This design was run with modified .lib files in place of the original ASAP7 PDK's. Gate delays, capacitances and power were changed (see the excerpt below), so these are not the results of the original ASAP7. The PDK's .lef, .gds and wire RC files are unchanged.

<file path="src/rtl/counter_updown_mod.sv">
// ============================================================================
// Module      : counter_updown_mod
// Description : General-purpose up/down event/timebase counter with enable,
//               prescaler, synchronous parallel load, programmable modulo
//               limit, wrap or saturate behaviour and wrap/overflow status.
// Revision    : 1.0 - initial release
// ============================================================================
`default_nettype none

module counter_updown_mod #(
  parameter int SIZE     = 4,
  parameter int MAX_VAL  = (2**SIZE) - 1,
  parameter int PRESCALE = 1
) (
  input  logic            clk,
  input  logic            rst,
  input  logic            en,
  input  logic            up,
  input  logic            sat_mode,
  input  logic            load,
  input  logic [SIZE-1:0] load_val,
  input  logic            clr_ovf,
  output logic [SIZE-1:0] count,
  output logic            wrap,
  output logic            ovf,
  output logic            at_max,
  output logic            at_min
);

  // Prescaler counter is at least one bit wide so PRESCALE=1 still elaborates.
  localparam int              C_PS_W    = (PRESCALE > 1) ? $clog2(PRESCALE) : 1;
  localparam logic [SIZE-1:0] C_MAX     = SIZE'(MAX_VAL);
  localparam logic [C_PS_W-1:0] C_PS_LAST = C_PS_W'(PRESCALE - 1);

  logic [SIZE-1:0]   count_q, count_d;
  logic [C_PS_W-1:0] ps_q, ps_d;
  logic              wrap_q, wrap_d;
  logic              ovf_q, ovf_d;
  logic              w_step;
  logic              w_hit;

  assign at_max = (count_q == C_MAX);
  assign at_min = (count_q == '0);
  assign w_step = en && (ps_q == C_PS_LAST);

  // Next-state: load beats step beats hold; limits are compared before the
  // add/subtract so the arithmetic never leaves the SIZE-bit range.
  always_comb begin
    count_d = count_q;
    ps_d    = ps_q;
    wrap_d  = 1'b0;
    w_hit   = 1'b0;
    if (load) begin
      count_d = (load_val > C_MAX) ? C_MAX : load_val;
      ps_d    = '0;
    end else if (en) begin
      ps_d = w_step ? '0 : ps_q + C_PS_W'(1);
      if (w_step) begin
        if (up) begin
          if (at_max) begin
            w_hit = 1'b1;
            if (!sat_mode) begin
              count_d = '0;
              wrap_d  = 1'b1;
            end
          end else begin
            count_d = count_q + SIZE'(1);
          end
        end else begin
          if (at_min) begin
            w_hit = 1'b1;
            if (!sat_mode) begin
              count_d = C_MAX;
              wrap_d  = 1'b1;
            end
          end else begin
            count_d = count_q - SIZE'(1);
          end
        end
      end
    end
    // A limit hit in the same cycle as a clear keeps the flag set.
    ovf_d = w_hit ? 1'b1 : (clr_ovf ? 1'b0 : ovf_q);
  end

  // State registers with synchronous reset overriding every other input.
  always_ff @(posedge clk) begin
    if (rst) begin
      count_q <= '0;
      ps_q    <= '0;
      wrap_q  <= 1'b0;
      ovf_q   <= 1'b0;
    end else begin
      count_q <= count_d;
      ps_q    <= ps_d;
      wrap_q  <= wrap_d;
      ovf_q   <= ovf_d;
    end
  end

  assign count = count_q;
  assign wrap  = wrap_q;
  assign ovf   = ovf_q;

endmodule

`default_nettype wire

</file>
<file path="config.mk">
export PLATFORM = asap7
export DESIGN_NAME = counter_updown_mod
export DESIGN_NICKNAME = d
export VERILOG_FILES = /design/src/rtl/counter_updown_mod.sv
export SDC_FILE = /design/constraint.sdc
export NUM_CORES = 1
export LEC_CHECK = 0
export ABC_CLOCK_PERIOD_IN_PS = 600
export BUFFER_PORTS_ARGS = -buffer_cell BUFx2_ASAP7_75t_R
export CELL_PAD_IN_SITES_DETAIL_PLACEMENT = 0
export CELL_PAD_IN_SITES_GLOBAL_PLACEMENT = 1
export CORE_MARGIN = 1.2
export CORE_UTILIZATION = 40
export CORNER = WC
export CTS_CLUSTER_DIAMETER = 40
export DETAILED_ROUTE_END_ITERATION = 8
export GPL_TIMING_DRIVEN = 1
export HOLD_SLACK_MARGIN = 3.0
export PLACE_DENSITY = 0.86
export SYNTH_ARGS = -nofsm -noshare
export SYNTH_HDL_FRONTEND = slang
export SYNTH_SLANG_ARGS = --single-unit
export WC_NLDM_LIB_FILES = /design/modified/asap7sc7p5t_AO_RVT_SS_nldm_211120.lib /design/modified/asap7sc7p5t_INVBUF_RVT_SS_nldm_220122.lib /design/modified/asap7sc7p5t_OA_RVT_SS_nldm_211120.lib /design/modified/asap7sc7p5t_SIMPLE_RVT_SS_nldm_211120.lib /design/modified/asap7sc7p5t_SEQ_RVT_SS_nldm_220123.lib
</file>
<file path="constraint.sdc">
# times in ps, capacitances in fF
create_clock -name clk -period 600 [get_ports clk]
set_input_delay 30 -clock clk [delete_from_list [all_inputs] [get_ports clk]]
set_output_delay 30 -clock clk [all_outputs]
set_load 2 [all_outputs]
</file>
<file path="asap7_excerpts/config.mk">
# Some lines of asap7/config.mk
# A value set with ?= is a default, which the design's own settings replace.
export DONT_USE_CELLS          = *x1p*_ASAP7* *xp*_ASAP7*
export DONT_USE_CELLS          += SDF* ICG*
export MIN_ROUTING_LAYER       ?= M2
export MIN_CLK_ROUTING_LAYER   ?= M4
export MAX_ROUTING_LAYER       ?= M7
</file>
<file path="asap7_excerpts/tech.lef">
# Some lines of asap7/lef/asap7_tech_1x_201209.lef
LAYER M1
  TYPE ROUTING ;
  DIRECTION VERTICAL ;
  PITCH 0.036 ;
  WIDTH 0.018 ;
END M1
LAYER M2
  TYPE ROUTING ;
  DIRECTION HORIZONTAL ;
  WIDTH 0.018 ;
  PITCH 0.045 0.036 ;
END M2
LAYER M3
  TYPE ROUTING ;
  DIRECTION VERTICAL ;
  PITCH 0.036 ;
  WIDTH 0.018 ;
END M3
LAYER M4
  TYPE ROUTING ;
  DIRECTION HORIZONTAL ;
  PITCH 0.048 ;
  WIDTH 0.024 ;
END M4
LAYER M5
  TYPE ROUTING ;
  DIRECTION VERTICAL ;
  PITCH 0.048 ;
  WIDTH 0.024 ;
END M5
LAYER M6
  TYPE ROUTING ;
  DIRECTION HORIZONTAL ;
  PITCH 0.064 ;
  WIDTH 0.032 ;
END M6
LAYER M7
  TYPE ROUTING ;
  DIRECTION VERTICAL ;
  PITCH 0.064 ;
  WIDTH 0.032 ;
  TYPE ROUTING ;
  DIRECTION VERTICAL ;
END M7
# Some lines of asap7/lef/asap7sc7p5t_28_R_1x_220121a.lef
SITE asap7sc7p5t
  CLASS CORE ;
  SIZE 0.054 BY 0.270 ;
END asap7sc7p5t
</file>
<file path="asap7_excerpts/setRC.tcl">
# Some lines of asap7/setRC.tcl
# kohm/um and fF/um, for estimates until the routed wires are extracted.
set_layer_rc -layer M2 -resistance 4.62311E-02 -capacitance 1.84542E-01
set_layer_rc -layer M3 -resistance 3.63251E-02 -capacitance 1.53955E-01
set_layer_rc -layer M4 -resistance 2.03083E-02 -capacitance 1.89434E-01
set_layer_rc -layer M5 -resistance 1.93005E-02 -capacitance 1.71593E-01
set_layer_rc -layer M6 -resistance 1.18619E-02 -capacitance 1.76146E-01
set_layer_rc -layer M7 -resistance 1.25311E-02 -capacitance 1.47030E-01
set_wire_rc -signal -resistance 3.23151E-02 -capacitance 1.73323E-01
set_wire_rc -clock -resistance 5.13971E-02 -capacitance 1.44549E-01
</file>
<file path="asap7_excerpts/modified/cells.lib">
/* Modified .lib (not the original ASAP7 values) */
/* An excerpt, not the whole library; the values are the modified ones that the flow read. It holds,
   for a selection of cell families, the type with the most total area after synthesis of run 1.
   Some cells of the worst setup path after synthesis of run 1 are included. Delay tables are given
   for some arcs of that path, cut to the rows and columns near its slews and loads. Of an arc's
   conditions, only those that set its delay on the path are kept. Further tables are examples, with
   their first few index points only. Units and nominal conditions, the same in each file, are given
   once. Other cells, attributes and tables are omitted. */
/* /design/modified/asap7sc7p5t_AO_RVT_SS_nldm_211120.lib (modified) */
library (asap7sc7p5t_AO_RVT_SS_nldm_211120) {
  delay_model : table_lookup;
  capacitive_load_unit (1,ff);
  leakage_power_unit : "1pW";
  time_unit : "1ps";
  voltage_unit : "1V";
  nom_voltage : 0.63;
  lu_table_template (delay_template_7x7_x1) {
    variable_1 : input_net_transition;
    variable_2 : total_output_net_capacitance;
  }
  cell (AO22x1_ASAP7_75t_R) {
    area : 0.13122;
    leakage_power () {
      value : 1404.41;
    }
    pin (Y) {
      direction : output;
      function : "(A1 * A2) + (B1 * B2)";
      timing () {
        related_pin : "A1";
        timing_sense : positive_unate;
        timing_type : combinational;
        cell_rise (delay_template_7x7_x1) {
          index_1 ("5, 10, 20");
          index_2 ("0.72, 1.44");
          values ( \
            "29.7462, 35.2866", \
            "31.07, 36.6098", \
            "33.5946, 39.1284" \
          );
        }
      }
    }
    pin (A1) {
      direction : input;
      capacitance : 0.274458;
    }
    pin (A2) {
      direction : input;
      capacitance : 0.300736;
    }
    pin (B1) {
      direction : input;
      capacitance : 0.29215;
    }
    pin (B2) {
      direction : input;
      capacitance : 0.312351;
    }
  }
}
/* /design/modified/asap7sc7p5t_INVBUF_RVT_SS_nldm_220122.lib (modified) */
library (asap7sc7p5t_INVBUF_RVT_SS_nldm_211120) {
  lu_table_template (delay_template_7x7_x1) {
    variable_1 : input_net_transition;
    variable_2 : total_output_net_capacitance;
  }
  power_lut_template (power_template_7x7_x1) {
    variable_1 : input_transition_time;
    variable_2 : total_output_net_capacitance;
  }
  cell (BUFx6f_ASAP7_75t_R) {
    area : 0.1458;
    leakage_power () {
      value : 4582.75;
    }
    pin (Y) {
      direction : output;
      function : "A";
      timing () {
        related_pin : "A";
        timing_sense : positive_unate;
        timing_type : combinational;
        cell_fall (delay_template_7x7_x1) {
          index_1 ("10, 20, 40");
          index_2 ("2.88, 5.76, 11.52");
          values ( \
            "24.5653, 27.7838, 33.2", \
            "27.944, 31.2267, 36.703", \
            "34.6181, 37.9233, 43.3708" \
          );
        }
      }
      internal_power () {
        related_pin : "A";
        rise_power (power_template_7x7_x1) {
          index_1 ("5, 10, 20");
          index_2 ("2.88, 5.76");
          values ( \
            "0.479957, 0.500383", \
            "0.474336, 0.494349", \
            "0.460584, 0.477151" \
          );
        }
      }
    }
    pin (A) {
      direction : input;
      capacitance : 0.984931;
    }
  }
  cell (INVx1_ASAP7_75t_R) {
    area : 0.04374;
    leakage_power () {
      value : 452.581;
    }
    pin (Y) {
      direction : output;
      function : "!A";
      timing () {
        related_pin : "A";
        timing_sense : negative_unate;
        timing_type : combinational;
        cell_rise (delay_template_7x7_x1) {
          index_1 ("5, 10, 20");
          index_2 ("0.72, 1.44");
          values ( \
            "8.14754, 11.9911", \
            "9.59851, 13.4686", \
            "12.4722, 16.4236" \
          );
        }
      }
    }
    pin (A) {
      direction : input;
      capacitance : 0.555615;
    }
  }
}
/* /design/modified/asap7sc7p5t_OA_RVT_SS_nldm_211120.lib (modified) */
library (asap7sc7p5t_OA_RVT_SS_nldm_211120) {
  lu_table_template (delay_template_7x7_x1) {
    variable_1 : input_net_transition;
    variable_2 : total_output_net_capacitance;
  }
  cell (OA21x2_ASAP7_75t_R) {
    area : 0.10206;
    pin (Y) {
      direction : output;
      function : "(A1 * B) + (A2 * B)";
      timing () {
        related_pin : "B";
        timing_sense : positive_unate;
        timing_type : combinational;
        when : "(A1 * !A2)";
        cell_fall (delay_template_7x7_x1) {
          index_1 ("10, 20");
          index_2 ("1.44, 2.88, 5.76");
          values ( \
            "23.4458, 27.394, 34.1975", \
            "26.7348, 30.6868, 37.4998" \
          );
        }
      }
    }
    pin (A1) {
      direction : input;
      capacitance : 0.430924;
    }
    pin (A2) {
      direction : input;
      capacitance : 0.456056;
    }
    pin (B) {
      direction : input;
      capacitance : 0.446551;
    }
  }
  cell (OAI21x1_ASAP7_75t_R) {
    area : 0.11664;
    leakage_power () {
      value : 1240.99;
    }
    pin (Y) {
      direction : output;
      function : "(!A1 * !A2) + (!B)";
    }
    pin (A1) {
      direction : input;
      capacitance : 0.863722;
    }
    pin (A2) {
      direction : input;
      capacitance : 0.734468;
    }
    pin (B) {
      direction : input;
      capacitance : 0.98075;
    }
  }
}
/* /design/modified/asap7sc7p5t_SIMPLE_RVT_SS_nldm_211120.lib (modified) */
library (asap7sc7p5t_SIMPLE_RVT_SS_nldm_211120) {
  lu_table_template (delay_template_7x7_x1) {
    variable_1 : input_net_transition;
    variable_2 : total_output_net_capacitance;
  }
  power_lut_template (power_template_7x7_x1) {
    variable_1 : input_transition_time;
    variable_2 : total_output_net_capacitance;
  }
  cell (AND2x2_ASAP7_75t_R) {
    area : 0.08748;
    leakage_power () {
      value : 2303.63;
    }
    pin (Y) {
      direction : output;
      function : "(A * B)";
    }
    pin (A) {
      direction : input;
      capacitance : 0.425121;
    }
    pin (B) {
      direction : input;
      capacitance : 0.465869;
    }
  }
  cell (AND3x1_ASAP7_75t_R) {
    area : 0.08748;
    pin (Y) {
      direction : output;
      function : "(A * B * C)";
      timing () {
        related_pin : "A";
        timing_sense : positive_unate;
        timing_type : combinational;
        cell_fall (delay_template_7x7_x1) {
          index_1 ("20, 40");
          index_2 ("0.72, 1.44");
          values ( \
            "26.3405, 30.4523", \
            "32.4726, 36.7165" \
          );
        }
      }
    }
    pin (A) {
      direction : input;
      capacitance : 0.521235;
    }
    pin (B) {
      direction : input;
      capacitance : 0.485576;
    }
    pin (C) {
      direction : input;
      capacitance : 0.484826;
    }
  }
  cell (NAND2x1_ASAP7_75t_R) {
    area : 0.08748;
    leakage_power () {
      value : 1397.26;
    }
    pin (Y) {
      direction : output;
      function : "(!A) + (!B)";
      timing () {
        related_pin : "A";
        timing_sense : negative_unate;
        timing_type : combinational;
        cell_rise (delay_template_7x7_x1) {
          index_1 ("5, 10");
          index_2 ("0.72, 1.44");
          values ( \
            "11.926, 15.7076", \
            "13.236, 17.05" \
          );
        }
      }
    }
    pin (A) {
      direction : input;
      capacitance : 0.749168;
    }
    pin (B) {
      direction : input;
      capacitance : 0.7488;
    }
  }
  cell (NOR2x1_ASAP7_75t_R) {
    area : 0.08748;
    leakage_power () {
      value : 1298.43;
    }
    pin (Y) {
      direction : output;
      function : "(!A * !B)";
      timing () {
        related_pin : "A";
        timing_sense : negative_unate;
        timing_type : combinational;
        cell_rise (delay_template_7x7_x1) {
          index_1 ("5, 10");
          index_2 ("0.72, 1.44, 2.88");
          values ( \
            "13.108, 17.4791, 26.1259", \
            "14.6422, 19.0457, 27.728" \
          );
        }
      }
      internal_power () {
        related_pin : "B";
        rise_power (power_template_7x7_x1) {
          index_1 ("5, 10");
          index_2 ("0.72, 1.44");
          values ( \
            "0.214876, 0.218003", \
            "0.209114, 0.212866" \
          );
        }
      }
    }
    pin (A) {
      direction : input;
      capacitance : 0.82738;
    }
    pin (B) {
      direction : input;
      capacitance : 0.840976;
    }
  }
  cell (OR3x1_ASAP7_75t_R) {
    area : 0.08748;
    leakage_power () {
      value : 877.27;
    }
    pin (Y) {
      direction : output;
      function : "(A) + (B) + (C)";
      timing () {
        related_pin : "C";
        timing_sense : positive_unate;
        timing_type : combinational;
        cell_fall (delay_template_7x7_x1) {
          index_1 ("10, 20");
          index_2 ("1.44, 2.88");
          values ( \
            "60.7715, 71.8107", \
            "63.2092, 74.2238" \
          );
        }
      }
    }
    pin (A) {
      direction : input;
      capacitance : 0.604097;
    }
    pin (B) {
      direction : input;
      capacitance : 0.561993;
    }
    pin (C) {
      direction : input;
      capacitance : 0.562566;
    }
  }
  cell (OR5x1_ASAP7_75t_R) {
    area : 0.11664;
    pin (Y) {
      direction : output;
      function : "(A) + (B) + (C) + (D) + (E)";
      timing () {
        related_pin : "E";
        timing_sense : positive_unate;
        timing_type : combinational;
        cell_fall (delay_template_7x7_x1) {
          index_1 ("10, 20, 40, 80");
          index_2 ("0.72, 1.44, 2.88");
          values ( \
            "87.5984, 96.253, 109.916", \
            "89.9303, 98.5695, 112.204", \
            "93.692, 102.327, 115.998", \
            "100.007, 108.609, 122.223" \
          );
        }
      }
    }
    pin (A) {
      direction : input;
      capacitance : 0.531364;
    }
    pin (B) {
      direction : input;
      capacitance : 0.478213;
    }
    pin (C) {
      direction : input;
      capacitance : 0.476513;
    }
    pin (D) {
      direction : input;
      capacitance : 0.477921;
    }
    pin (E) {
      direction : input;
      capacitance : 0.518837;
    }
  }
  cell (XNOR2x2_ASAP7_75t_R) {
    area : 0.16038;
    leakage_power () {
      value : 2197.57;
    }
    pin (Y) {
      direction : output;
      function : "(A * B) + (!A * !B)";
      timing () {
        related_pin : "A";
        timing_sense : positive_unate;
        timing_type : combinational;
        when : "B";
        cell_rise (delay_template_7x7_x1) {
          index_1 ("5, 10, 20");
          index_2 ("1.44, 2.88");
          values ( \
            "29.6478, 35.1193", \
            "30.8782, 36.3517", \
            "33.3033, 38.7667" \
          );
        }
      }
    }
    pin (A) {
      direction : input;
      capacitance : 0.983388;
    }
    pin (B) {
      direction : input;
      capacitance : 0.936082;
    }
  }
}
/* /design/modified/asap7sc7p5t_SEQ_RVT_SS_nldm_220123.lib (modified) */
library (asap7sc7p5t_SEQ_RVT_SS_nldm_220123) {
  lu_table_template (delay_template_7x7) {
    variable_1 : input_net_transition;
    variable_2 : total_output_net_capacitance;
  }
  power_lut_template (passive_power_template_7x1) {
    variable_1 : input_transition_time;
  }
  cell (DFFHQNx1_ASAP7_75t_R) {
    area : 0.2916;
    leakage_power () {
      value : 3305.65;
    }
    pin (QN) {
      direction : output;
      function : "IQN";
      timing () {
        related_pin : "CLK";
        timing_sense : non_unate;
        timing_type : rising_edge;
        cell_fall (delay_template_7x7) {
          index_1 ("5, 10");
          index_2 ("0.72, 1.44, 2.88");
          values ( \
            "64.8067, 72.6164, 84.9096", \
            "66.5108, 74.3165, 86.622" \
          );
        }
      }
    }
    pin (CLK) {
      direction : input;
      capacitance : 0.361777;
      internal_power () {
        when : "(!D * !QN)";
        fall_power (passive_power_template_7x1) {
          index_1 ("5, 10, 20");
          values ( \
            "0.541562, 0.539039, 0.534122" \
          );
        }
      }
    }
    pin (D) {
      direction : input;
      capacitance : 0.425028;
    }
    ff (IQN,IQNN) {
      clocked_on : "CLK";
      next_state : "!D";
    }
  }
}
</file>
Results with the modified .lib:
Word-level counts from Yosys, hierarchy flattened
Index checks and enable logic that the tools add are counted.
Storage, ports and cells
  register bits after elaboration: 7
  bits of input ports: 11
  word-level logic and storage cells: 42
Operators by class
  add/subtract/negate cells: 3
  equal/unequal tests: 3
  muxes and demuxes: 21
  bitwise logic cells: 3
  reduce and logical (&&, ||, !) cells: 8
Operators by type and width (count)
  two-way mux 4 bit: 8
  two-way mux 1 bit: 13
  inequality test 4 bit, second input constant: 2
  nonzero test 2 bit: 3
  adder 4 x 1 -> 4 bit, second input constant: 1
  == test 4 bit, second input constant: 1
  logical NOT 4 bit: 1
  AND reduction 4 bit: 1
  OR reduction 4 bit: 1
  subtractor 4 x 1 -> 4 bit, second input constant: 1
  inverter 1 bit: 3
  OR reduction 2 bit: 1
  adder 1 bit, second input constant: 1
  logical AND 1 bit: 1

Logic depth before layout (Yosys ltp)
Gate-level depths: netlist of run 1.
  word-level depth: 7
  mapped depth: 8

Worst setup path before layout of run 1
OpenSTA, ideal clock, no wires.
  path kind: register -> register
  from: register count_q[1] (netlist: count[1])
  to: register count_q[0] (netlist: count[0])
  arrival time: 405.2 ps
  setup slack: 187.5 ps
  stages on the path, launching flop included: 9
  path buffers: 3
  period minus slack after synthesis: 412.5 ps
  path through: DFFHQNx1 > BUFx6f > OR3x1 > OR5x1 > AND3x1 > BUFx6f > OA21x2 > OA211x2 > BUFx6f
On the way
  word-level cells in the longest chain between the ends: 6
  elaborated cells between the ends (all ways): 11
  classes of those cells: 3 x eq/ne; 6 x mux; 2 x reduce/logical
RTL lines
  start, declared: RTL line 35  | logic [SIZE-1:0] count_q, count_d;
  start signal, assigned: RTL line 94  | count_q <= count_d;
  == test 4 bit or logical NOT 4 bit (tied branches): RTL line 42, 43
  two-way mux 4 bit (on tied branches): RTL line 60, 70
  two-way mux 4 bit: RTL line 59  | if (up) begin
  two-way mux 4 bit: RTL line 58  | if (w_step) begin
  two-way mux 4 bit: RTL line 56  | end else if (en) begin
  two-way mux 4 bit: RTL line 53  | if (load) begin
Parallel ways exist; a longest one is shown, timed or not. The select of a mux whose other input is x is not followed.
A chain may end at the register's enable or synchronous reset.

Worst setup path in the final report of run 1
  from: register count_q[0] (netlist: count[0])
  to: register count_q[1] (netlist: count[1])
On the way
  word-level cells in the longest chain between the ends: 6
  elaborated cells between the ends (all ways): 13
  classes of those cells: 2 x add/sub; 3 x eq/ne; 6 x mux; 2 x reduce/logical
RTL lines
  subtractor 4 x 1 -> 4 bit (tied with other cells): RTL line 77  | count_d = count_q - SIZE'(1);
  two-way mux 4 bit (on tied branches): RTL line 70, 60
  two-way mux 4 bit: RTL line 59
  two-way mux 4 bit: RTL line 58
  two-way mux 4 bit: RTL line 56
  two-way mux 4 bit: RTL line 53
Parallel ways exist; a longest one is shown, timed or not. The select of a mux whose other input is x is not followed.

The excerpt's cells in the synthesized netlist of run 1
Instances and area
  DFFHQNx1: count 7, area 2.041 µm²
  BUFx6f: count 4, area 0.583 µm²
  NOR2x1: count 6, area 0.525 µm²
  INVx1: count 11, area 0.481 µm²
  NAND2x1: count 5, area 0.437 µm²
  OR3x1: count 5, area 0.437 µm²
  OAI21x1: count 3, area 0.350 µm²
  XNOR2x2: count 2, area 0.321 µm²
  OA21x2: count 3, area 0.306 µm²
  AO22x1: count 2, area 0.262 µm²
  OR5x1: count 2, area 0.233 µm²
  AND2x2: count 2, area 0.175 µm²
  AND3x1: count 1, area 0.087 µm²
  other types (8): count 14, area 1.414 µm²
  all cells: count 67, area 7.654 µm²

Slew, load and delay along the worst setup path after synthesis of run 1
OpenSTA, ideal clock, no wires.
Start of the path
  path kind: register -> register
  clock arrival at the launching flip-flop: 0.0 ps
Arc by arc
  DFFHQNx1: arc CLK -> QN, edges rise -> fall, slew at the input 0.0 ps, load capacitance 0.98 fF, cell delay 66.0 ps
  BUFx6f: arc A -> Y, edges fall -> fall, slew at the input 32.0 ps, load capacitance 4.35 fF, cell delay 33.6 ps
  OR3x1: arc C -> Y, edges fall -> fall, slew at the input 14.7 ps, load capacitance 1.89 fF, cell delay 65.4 ps
  OR5x1: arc E -> Y, edges fall -> fall, slew at the input 38.0 ps, load capacitance 0.52 fF, cell delay 90.9 ps
  AND3x1: arc A -> Y, edges fall -> fall, slew at the input 29.2 ps, load capacitance 0.98 fF, cell delay 30.7 ps
  BUFx6f: arc A -> Y, edges fall -> fall, slew at the input 15.7 ps, load capacitance 4.87 fF, cell delay 28.7 ps
  OA21x2: arc B -> Y, edges fall -> fall, slew at the input 15.1 ps, load capacitance 0.40 fF, cell delay 22.3 ps
  OA211x2: arc A2 -> Y, edges fall -> fall, slew at the input 11.3 ps, load capacitance 0.98 fF, cell delay 42.6 ps
  BUFx6f: arc A -> Y, edges fall -> fall, slew at the input 19.5 ps, load capacitance 0.42 fF, cell delay 25.0 ps
At the end point
  arrival time: 405.2 ps
  required time: 592.7 ps
  setup slack: 187.5 ps

Results with the modified .lib:
==> summary.md, run 1 <==
| Metric | Value |
|---|---|
| Die area | 45.9 um2 |
| Clock Sinks | 7 |
| Synthesized area | 7.65 um2 |
| Worst hold path stage count | 3 |
| CTS tree | done |
| Seq/Total Area, Yosys | 26.7% |
| Initial Util | 43.7% |
| CTS resizes | 0 |
| Largest net degree at the start of global routing | 12 |
| Yosys cell types | 21 |
| FP Rows | 15 |
| CP peak stage delay | slightly above 100 ps |
| Most frequent cells in the layout | BUFx2, INVx1, DFFHQNx1, NOR2x1 |
| Initial DRT Pass Iterations | 2 |
| Hold crit path type | input pin to register |
| Antenna fix cells | 0 |
| CTS buffer count | 3 |
| Ys flop type | DFFHQNx1 |
| Clock root buffer | BUFx2 |
| Drt wl/cell | between 1 and 1.5 um |
| Area grow syn2layout | 21.9% |
| Post-DRT Antenna Nets | 0 |
| Setup-failing EPs final | 0 |
| Clock-pin transition on the worst setup and hold timing paths | 22 ps |
| Final worst setup slack | 171 ps |
| Maximum buffer depth of the clock tree | 2 |
| Worst-Skew Late Latency | 52 ps |
| Register bit total from synthesis | 7 |
| Crit-path cells | OR3x1 -> OR5x1 -> AND3x1 -> OA211x2 -> OA21x2 |
| Syn Inst Count | 67 |
| First-pass GRT wire length | 230 um |
| Slowest CP cell | DFFHQNx1 |
| CP Data Arrival Time | 478 ps |
| Max VDD drop | 1.02 mV |
| IO Pins | 19 |
| Gr usage total | under 10% |
| Startpoint Class | register |
| Post-CTS Setup Bufs | 0 |
| Power per standard cell area | slightly above 4000 mW/mm2 |
| Commonest non-fill, non-tap cell in the layout | BUFx2 |
| Crit path buf inv count | 0 |
| Detail Route M4 WL | roughly 22 um |
| Crit end category | register |
| Register-to-register setup slack | ~170 ps |
| Worst r2r src | count[0] |
| Worst-case reg-to-reg path depth | 5 |
| Chip width | 6.77 um |
| Vias after detailed routing | around 610 |
| Share of cells above drive strength 1 | 40.2% |
| Max Fclk | 2.33 GHz |
| Chip Height | 6.77 um |
| Placer Congestion | ~0.45 |
| Clock Skews | 3.32 ps |
| Pre-CTS setup slack | 175 ps |
| 1st-iter DRT viols | 11 |
| DRC | 0 |
| Core region area | 17.5 um2 |
| Slew Limit Fails | 0 |
| Setup_tns | 0 ps |
| PortBufs | 18 |
| Async S/R FF share, synth | 0% |
| Core Util, Final | 53.3% |
| Final WL | 141 um |
| CTS Hold Bufs | 1 |
| Fin nets | 94 |
| Remaining Overflow, GRT | 0 |
| Critical path peak fanout | 8 |
| Slew headroom | between 60 and 70% |
| Leak | 86.1 nW |
| Vias in the first global route | 566 |
| Hold Vio Cnt, Final | 0 |
| Syn_nets | 78 |
| Min-delay src | clr_ovf |
| Wire length on M2 | approximately 53 um |
| Crit Path Class | register to register |
| Post-layout min period | 429 ps |
| MaxCap Viol Count | 0 |
| M3 routed WL | 55 um |
| Average via count per standard cell | 5.41 |
| Worst EP required | between 600 and 700 ps |
| Worst-margin pin slew | 96.1 ps |
| Warnings from Yosys | 1 |
| DP HPWL | 114 um |
| Unrepaired setup endpoints after global routing | false |
| H-tree levels | 1 |
| Critical path's top delay family | simple AND/OR/NAND/NOR gates |
| Syn_area_per_cell | 0.114 um2 |
| Worst reg2reg endpoint | count[1] |
| Final period util | 71.6% |
| Hold worst-path end | ovf |
| Status | finished, final reports clean |
## sequential cells by signal, summed over array words and instances (netlist names)
register	flops
ovf	1
count	4
ps_q	1
wrap	1
## layout make-up
class,instances,area (um2)
fill,97,8.16
multi-input combinational,41,4.26
sequential,7,2.04
timing repair buffer,19,1.39
tap,30,0.875
inverter,11,0.481
clock buffer,4,0.292
## tightest hold or removal path: stages
cell and delay, ps:
BUFx2 18, OR3x1 25, NAND2x1 9
## metrics by stage
| stage | cells | power, mW | cell area, um2 | hold WS [ps] |
|---|---|---|---|---|
| CTS | 112 | 0.0376 | 9.33 | 11.1 |
| finish | 112 | 0.0375 | 9.33 | 11.0 |
| global placement | 107 | 0.0278 | 8.97 | 50.3 |
| global route | 112 | 0.0388 | 9.33 | 11.0 |
| floorplan | 67 | 0.0270 | 7.65 | 25.0 |
| detailed placement | 107 | 0.0278 | 8.97 | 51.1 |
## cells in the mapped netlist, drive strengths merged, types with 2 or more instances
library cell	n	area, um2
AO22	2	0.262
OR5	2	0.233
AND2	2	0.175
INV	11	0.481
DFFHQN	7	2.04
OAI21	3	0.350
OR3	5	0.437
NAND2	5	0.437
OR4	2	0.204
OA211	2	0.233
XNOR2	2	0.321
NOR2	6	0.525
OA21	3	0.306
AO32	2	0.233
BUF	8	0.875
## cells by family after synthesis
logic type | count (synthesis) | synth area share (%)
simple gates | 25 | 30.7
flops | 7 | 26.7
buf+inv | 19 | 17.7
compound gates | 14 | 20.8
xor+xnor | 2 | 4.19
## how the worst max path moves through the flow
stage                        start        to  slack [ps]  cells after the start
after floorplan           count[1]  count[0]         188                      8
after global placement    count[0]  count[1]         176                      5
after detailed placement  count[0]  count[1]         175                      5
after CTS                 count[0]  count[1]         173                      5
after global routing      count[0]  count[1]         159                      5
final                     count[0]  count[1]         171                      5
## layer usage
metal	part of all wire, %	global-route usage (%)	vias to the layer above
M7	0	0	-
M6	0	0	0
M5	7.1	2.17	0
M4	16	2.50	15
M3	39	6.53	51
M2	38	9.15	290
M1	-	-	250
## where the power goes
group	internal (mW)	total, mW	switching, mW
Sequential	0.0144	0.0156	0.00122
Combinational	0.00729	0.0119	0.00450
Clock	0.00636	0.0101	0.00371
Power figures use the tool's default switching activity.
==> inputs of run 2 (changes only) <==
--- a/config.mk
+++ b/config.mk
@@ -5,18 +5,20 @@
 export SDC_FILE = /design/constraint.sdc
 export NUM_CORES = 1
 export LEC_CHECK = 0
-export ABC_CLOCK_PERIOD_IN_PS = 600
+export ABC_AREA = 1
+export ABC_CLOCK_PERIOD_IN_PS = 380
 export BUFFER_PORTS_ARGS = -buffer_cell BUFx2_ASAP7_75t_R
 export CELL_PAD_IN_SITES_DETAIL_PLACEMENT = 0
 export CELL_PAD_IN_SITES_GLOBAL_PLACEMENT = 1
+export CORE_ASPECT_RATIO = 0.6
 export CORE_MARGIN = 1.2
-export CORE_UTILIZATION = 40
+export CORE_UTILIZATION = 36
 export CORNER = WC
 export CTS_CLUSTER_DIAMETER = 40
 export DETAILED_ROUTE_END_ITERATION = 8
 export GPL_TIMING_DRIVEN = 1
 export HOLD_SLACK_MARGIN = 3.0
-export PLACE_DENSITY = 0.86
+export PLACE_DENSITY = 0.79
 export SYNTH_ARGS = -nofsm -noshare
 export SYNTH_HDL_FRONTEND = slang
 export SYNTH_SLANG_ARGS = --single-unit
==> constraint.sdc (replaced) <==
# times in ps, capacitances in fF
create_clock -name clk -period 380 [get_ports clk]
set_input_delay 19 -clock clk [delete_from_list [all_inputs] [get_ports clk]]
set_output_delay 19 -clock clk [all_outputs]
set_load 2 [all_outputs]
Results with the modified .lib:
==> summary.md, run 2 <==
| Metric | Value |
|---|---|
| Syn_area_per_cell | approximately 0.11 um2 |
| Synth top area share | between 20% and 30% |
| Seq/Total Area, Yosys | 20.1% |
| Worst-case reg-to-reg path depth | 6 |
| Hold_ws | 5.23 ps |
| Ys flop type | DFFHQNx1 |
| PortBufs | 18 |
| Share of cells above drive strength 1 | about a third |
| Post-DRT Antenna Nets | 0 |
| Max VDD drop | between 0.8 and 0.9 mV |
| Chip Height | 6.51 um |
| Initial Util | 39.5% |
| CTS resizes | 0 |
| Status | finished, final reports clean |
| Power per standard cell area | approximately 5200 mW/mm2 |
| Initial DRT Pass Iterations | 2 |
| Remaining Overflow, GRT | 0 |
| Crit path buf inv count | 0 |
| Area grow syn2layout | 19.5% |
| Clock Sinks | 7 |
| Post-layout min period | just under 300 ps |
| Slew Limit Fails | 0 |
| Register bit total from synthesis | 7 |
| IO Pins | 19 |
| CP peak stage delay | 122 ps |
| Critical path peak fanout | 4 |
| MaxCap Viol Count | 0 |
| CTS buffer count | 3 |
| Clock Skews | about 2.6 ps |
| Setup-failing EPs final | 0 |
| Commonest non-fill, non-tap cell in the layout | BUFx2 |
| Worst reg2reg endpoint | count[2] |
| Hold crit path type | input pin to register |
| Async S/R FF share, synth | 0% |
| FP Rows | 14 |
| Startpoint Class | register |
| Worst EP required | 415 ps |
| Largest register FFs | 4 |
| Clock-pin transition on the worst setup and hold timing paths | 20 ps |
| Worst r2r src | count[2] |
| CTS tree | done |
| Clock root buffer | BUFx2 |
| Leak | approximately 110 nW |
| Slew headroom | 61.1% |
| Core region area | 25.7 um2 |
| Syn_nets | 101 |
| Hold Vio Cnt, Final | 0 |
| Worst-Skew Late Latency | 51 ps |
| CP Data Arrival Time | between 300 and 400 ps |
| Critical path's top delay family | flip-flops |
| Unrepaired setup endpoints after global routing | false |
| Final period util | 78.3% |
| Syn Inst Count | 90 |
| Yosys cell types | 22 |
| Crit Path Class | register to register |
| Most frequent cells in the layout | BUFx2, NAND2x1, INVx1, OAI21x1, NOR2x1 |
| Setup_tns | 0 ps |
| Drt wl/cell | approximately 1.3 um |
| Total power | 63.6 uW |
| Critical Path End | count[2] |
| Die area | 60.3 um2 |
| Chip width | 9.25 um |
| Largest net degree at the start of global routing | 9 |
| Crit-path cells | NAND2x1 -> OAI21x1 -> NAND2x2 -> AOI21x1 -> NOR2x1 -> NOR2x2 |
| Warnings from Yosys | 1 |
| Max Fclk | 3.36 GHz |
| Antenna fix cells | 0 |
| Maximum buffer depth of the clock tree | 2 |
| Placer Congestion | 0.481 |
| Average via count per standard cell | around 5.3 |
| Register-to-register setup slack | 83 ps |
| Vias in the first global route | 737 |
| Area contributors post-synth | DFFHQNx1, NAND2x1, OAI21x1, AOI21x1, NOR2x1 |
| Vias after detailed routing | 733 |
| Final WL | between 150 and 200 um |
| H-tree levels | 1 |
| Yosys top cell by area | DFFHQNx1 |
| DRC | 0 |
| Fin nets | between 100 and 150 |
| Slowest CP cell | DFFHQNx1 |
| Crit path from | count[2] |
| Cell with the most instances after synthesis | NAND2x1 |
| First-pass GRT wire length | 299 um |
| Gr usage total | 3.97% |
| Synth cell count leaders | NAND2x1, INVx1, OAI21x1 |
| 1st-iter DRT viols | 1 |
| Critical path depth | 6 |
| Worst-margin pin slew | about 120 ps |
| DP HPWL | around 160 um |
| Crit end category | register |
| Synthesized area | 10.1 um2 |
[run 2: cell count changes after synthesis, moves of 3 or more]
| cell | before | now |
|---|---|---|
| OA21x2 | 3 | 0 |
| INVx3 | 0 | 3 |
| NOR2x1 | 6 | 9 |
| OR3x1 | 5 | 1 |
| NAND2x1 | 5 | 19 |
| OAI21x1 | 3 | 12 |
| AOI21x1 | 1 | 8 |
| BUFx2 | 4 | 1 |
| NAND2x2 | 0 | 3 |
[run 2: kinds of logic after synthesis]
kind of cell	Yosys count	share of synthesized area, %
buffers and inverters	24	18.7
and+or+nand+nor	37	36.4
AOI/OAI and AO/OA	22	24.9
DFF	7	20.1
[run 2: where the power goes]
group | internal (mW) | switching [mW] | total, mW
clock | 0.0100 | 0.00544 | 0.0155
sequential | 0.0225 | 0.00220 | 0.0247
combinational | 0.0111 | 0.0123 | 0.0234
total | 0.0435 | 0.0199 | 0.0636
[run 2: per-stage QoR]
step                      utilization (%)  cell area (um2)  instances  worst slack [ps]
after floorplan                         -             10.1         90               107
after global placement               45.2             11.6        132              83.7
after detailed placement             45.2             11.6        132              73.5
after CTS                            47.2             12.1        139              79.2
after global routing                 47.2             12.1        139              70.3
final                                47.2             12.1        139              82.6
[run 2: metal layers]
metal	up-vias	global-route usage, %	routed length, um
M1	314	-	-
M2	376	8.84	76
M3	30	6.03	67
M4	13	2.47	16
M5	0	2.47	14
M6	0	0	0
M7	-	0	0
[run 2: repair_timing]
action | 4_1_cts | 5_1_grt
hold buffers | 3 | 0
endpoints found under the hold margin | 4 | 0
setup buffers | 0 | 0
[run 2: tightest hold or removal path, cell delays in order]
cell and delay (ps):
BUFx2 19, OR3x1 27, OAI21x1 10
[run 2: layout make-up]
cell class,count,area [um2]
fill,153,13.6
multi-input combinational,59,6.21
sequential,7,2.04
timing repair buffer,22,1.62
inverter,19,1.15
tap,28,0.816
clock buffer,4,0.292
[run 2: how the worst min path moves through the flow]
stage | slack (ps) | endpoint | startpoint | cells after the start
after floorplan | 16 | wrap | sat_mode | 1
after global placement | 44 | wrap | sat_mode | 2
after detailed placement | 44 | wrap | sat_mode | 2
after CTS | 4 | ovf | clr_ovf | 3
after global routing | 4 | ovf | clr_ovf | 3
final | 5 | ovf | clr_ovf | 3
==> inputs of run 3 (changes only) <==
--- a/config.mk
+++ b/config.mk
@@ -6,19 +6,18 @@
 export NUM_CORES = 1
 export LEC_CHECK = 0
 export ABC_AREA = 1
-export ABC_CLOCK_PERIOD_IN_PS = 380
+export ABC_CLOCK_PERIOD_IN_PS = 290
 export BUFFER_PORTS_ARGS = -buffer_cell BUFx2_ASAP7_75t_R
 export CELL_PAD_IN_SITES_DETAIL_PLACEMENT = 0
 export CELL_PAD_IN_SITES_GLOBAL_PLACEMENT = 1
-export CORE_ASPECT_RATIO = 0.6
 export CORE_MARGIN = 1.2
-export CORE_UTILIZATION = 36
+export CORE_UTILIZATION = 40
 export CORNER = WC
 export CTS_CLUSTER_DIAMETER = 40
 export DETAILED_ROUTE_END_ITERATION = 8
 export GPL_TIMING_DRIVEN = 1
 export HOLD_SLACK_MARGIN = 3.0
-export PLACE_DENSITY = 0.79
+export PLACE_DENSITY = 0.83
 export SYNTH_ARGS = -nofsm -noshare
 export SYNTH_HDL_FRONTEND = slang
 export SYNTH_SLANG_ARGS = --single-unit
==> constraint.sdc (replaced) <==
# times in ps, capacitances in fF
create_clock -name clk -period 290 [get_ports clk]
set_input_delay 14.5 -clock clk [delete_from_list [all_inputs] [get_ports clk]]
set_output_delay 14.5 -clock clk [all_outputs]
set_load 2 [all_outputs]
Results with the modified .lib:
==> summary.md, run 3 (synthesized netlist as in run 2, its figures left out) <==
| Metric | Value |
|---|---|
| Status | finished, final reports clean |
| MaxCap Viol Count | 0 |
| Commonest non-fill, non-tap cell in the layout | BUFx2 |
| Setup-failing EPs final | 0 |
| Chip width | 7.44 um |
| DP HPWL | 147 um |
| Register-to-register setup slack | 14 ps |
| Post-DRT Antenna Nets | 0 |
| Crit-path cells | NAND2x1 -> OAI21x1 -> NAND2x2 -> AOI21x1 -> NOR2x1 -> NOR2x2 |
| H-tree levels | 1 |
| Slew Limit Fails | 0 |
| Filler instances | 141 |
| Max Fclk | 3.62 GHz |
| Average via count per standard cell | roughly 5.0 |
| Share of cells above drive strength 1 | 37.1% |
| Max VDD drop | 3.87 mV |
| Die area | ~55 um2 |
| Slowest CP cell | DFFHQNx1 |
| Placer Congestion | between 0.4 and 0.5 |
| Vias after detailed routing | 760 |
| Final WL | 166 um |
| Antenna fix cells | 0 |
| Post-layout min period | about 280 ps |
| Maximum buffer depth of the clock tree | 2 |
| Fin nets | 128 |
| Gr usage total | 3.97% |
| Worst-Skew Late Latency | 50 ps |
| CTS tree | done |
| CP peak stage delay | 94 ps |
| Initial Util | 42.0% |
| PortBufs | 18 |
| Clock Sinks | 7 |
| Chip Height | 7.44 um |
| Hold crit path type | input pin to register |
| First-pass GRT wire length | approximately 300 um |
| CTS buffer count | 3 |
| Core region area | 24.1 um2 |
| Drt wl/cell | between 1 and 1.5 um |
| CP Data Arrival Time | approximately 300 ps |
| Hold_ws | 4.09 ps |
| IO Pins | 19 |
| Initial DRT Pass Iterations | 2 |
| Clock root buffer | BUFx2 |
| Most frequent cells in the layout | BUFx2, NAND2x1, INVx1, OAI21x1, NOR2x1 |
| Clock Skews | between 2 and 2.5 ps |
| Unrepaired setup endpoints after global routing | false |
| Worst-margin pin slew | 98.3 ps |
| Setup_tns | 0 ps |
| Vias in the first global route | 770 |
| Power per standard cell area | around 6600 mW/mm2 |
| Critical path peak fanout | 5 |
| Startpoint Class | register |
| Final period util | 95.2% |
| Slew headroom | 69.3% |
| Area grow syn2layout | 27.2% |
| Remaining Overflow, GRT | 0 |
| DRC | 0 |
| Worst EP required | around 320 ps |
| Leak | 122 nW |
| Hold Vio Cnt, Final | 0 |
| Largest net degree at the start of global routing | 9 |
| 1st-iter DRT viols | 3 |
| FP Rows | 18 |
| Clock-pin transition on the worst setup and hold timing paths | 20 ps |
| Largest register FFs | 4 |
| Crit Path Class | register to register |
| Crit end category | register |
## run 3: cell types whose count changed in the layout (fill, tap and decap cells not counted)
cell	change
BUFx3	+2
BUFx6f	+2
BUFx2	+1
## run 3: area by class of cell
cell class / instances / area, um2 / area share, %
multi-input combinational: 59 / 6.21 / 48.1
clock buffer: 4 / 0.292 / 2.26
tap: 36 / 1.05 / 8.14
sequential: 7 / 2.04 / 15.8
inverter: 19 / 1.15 / 8.93
timing repair buffer: 27 / 2.16 / 16.7
## run 3: per-layer routing
metal / routed length [um] / global-route usage (%) / part of all wire [%]
M2: 65 / 7.58 / 39
M3: 75 / 7.65 / 45
M4: 14 / 2.03 / 8.4
M5: 10 / 2.23 / 6.0
M6: 0 / 0 / 0
M7: 0 / 0 / 0
## run 3: path summary, 6_finish.rpt
path / endpoint / startpoint / cells past startpoint
worst max register to register: count[2] / count[1] / 6
worst max-delay path: count[2] / count[1] / 6
worst min-delay path: wrap / sat_mode / 3
worst min register to register: ps_q / ps_q / 2
## run 3: critical path, delay by kind of cell (launching register included)
kind / cells / cell delay [ps]
AOI/OAI and AO/OA: 2 / 65
and+or+nand+nor: 4 / 98
DFF: 1 / 94
## run 3: metrics by stage
step                total power [mW]  cells  utilization [%]  area [um2]  setup slack [ps]
global placement              0.0648    143             50.4        12.2              7.28
detailed placement            0.0650    143             50.4        12.2              6.08
finish                        0.0857    152             53.4        12.9              13.8
global route                  0.0889    152             53.4        12.9             0.917
floorplan                     0.0596     90                -        10.1              17.1
CTS                           0.0855    151             52.8        12.8              7.13
## run 3: repair_timing
item,CTS,global route
gates resized for setup,0,0
endpoints found under the hold margin,5,0
setup endpoints to repair,0,2
hold buffers,4,0
setup buffers,0,1
## run 3: power breakdown
group | switching (mW) | internal (mW)
Combinational | 0.0177 | 0.0168
Clock | 0.00693 | 0.0131
Sequential | 0.00163 | 0.0294
Total | 0.0262 | 0.0594
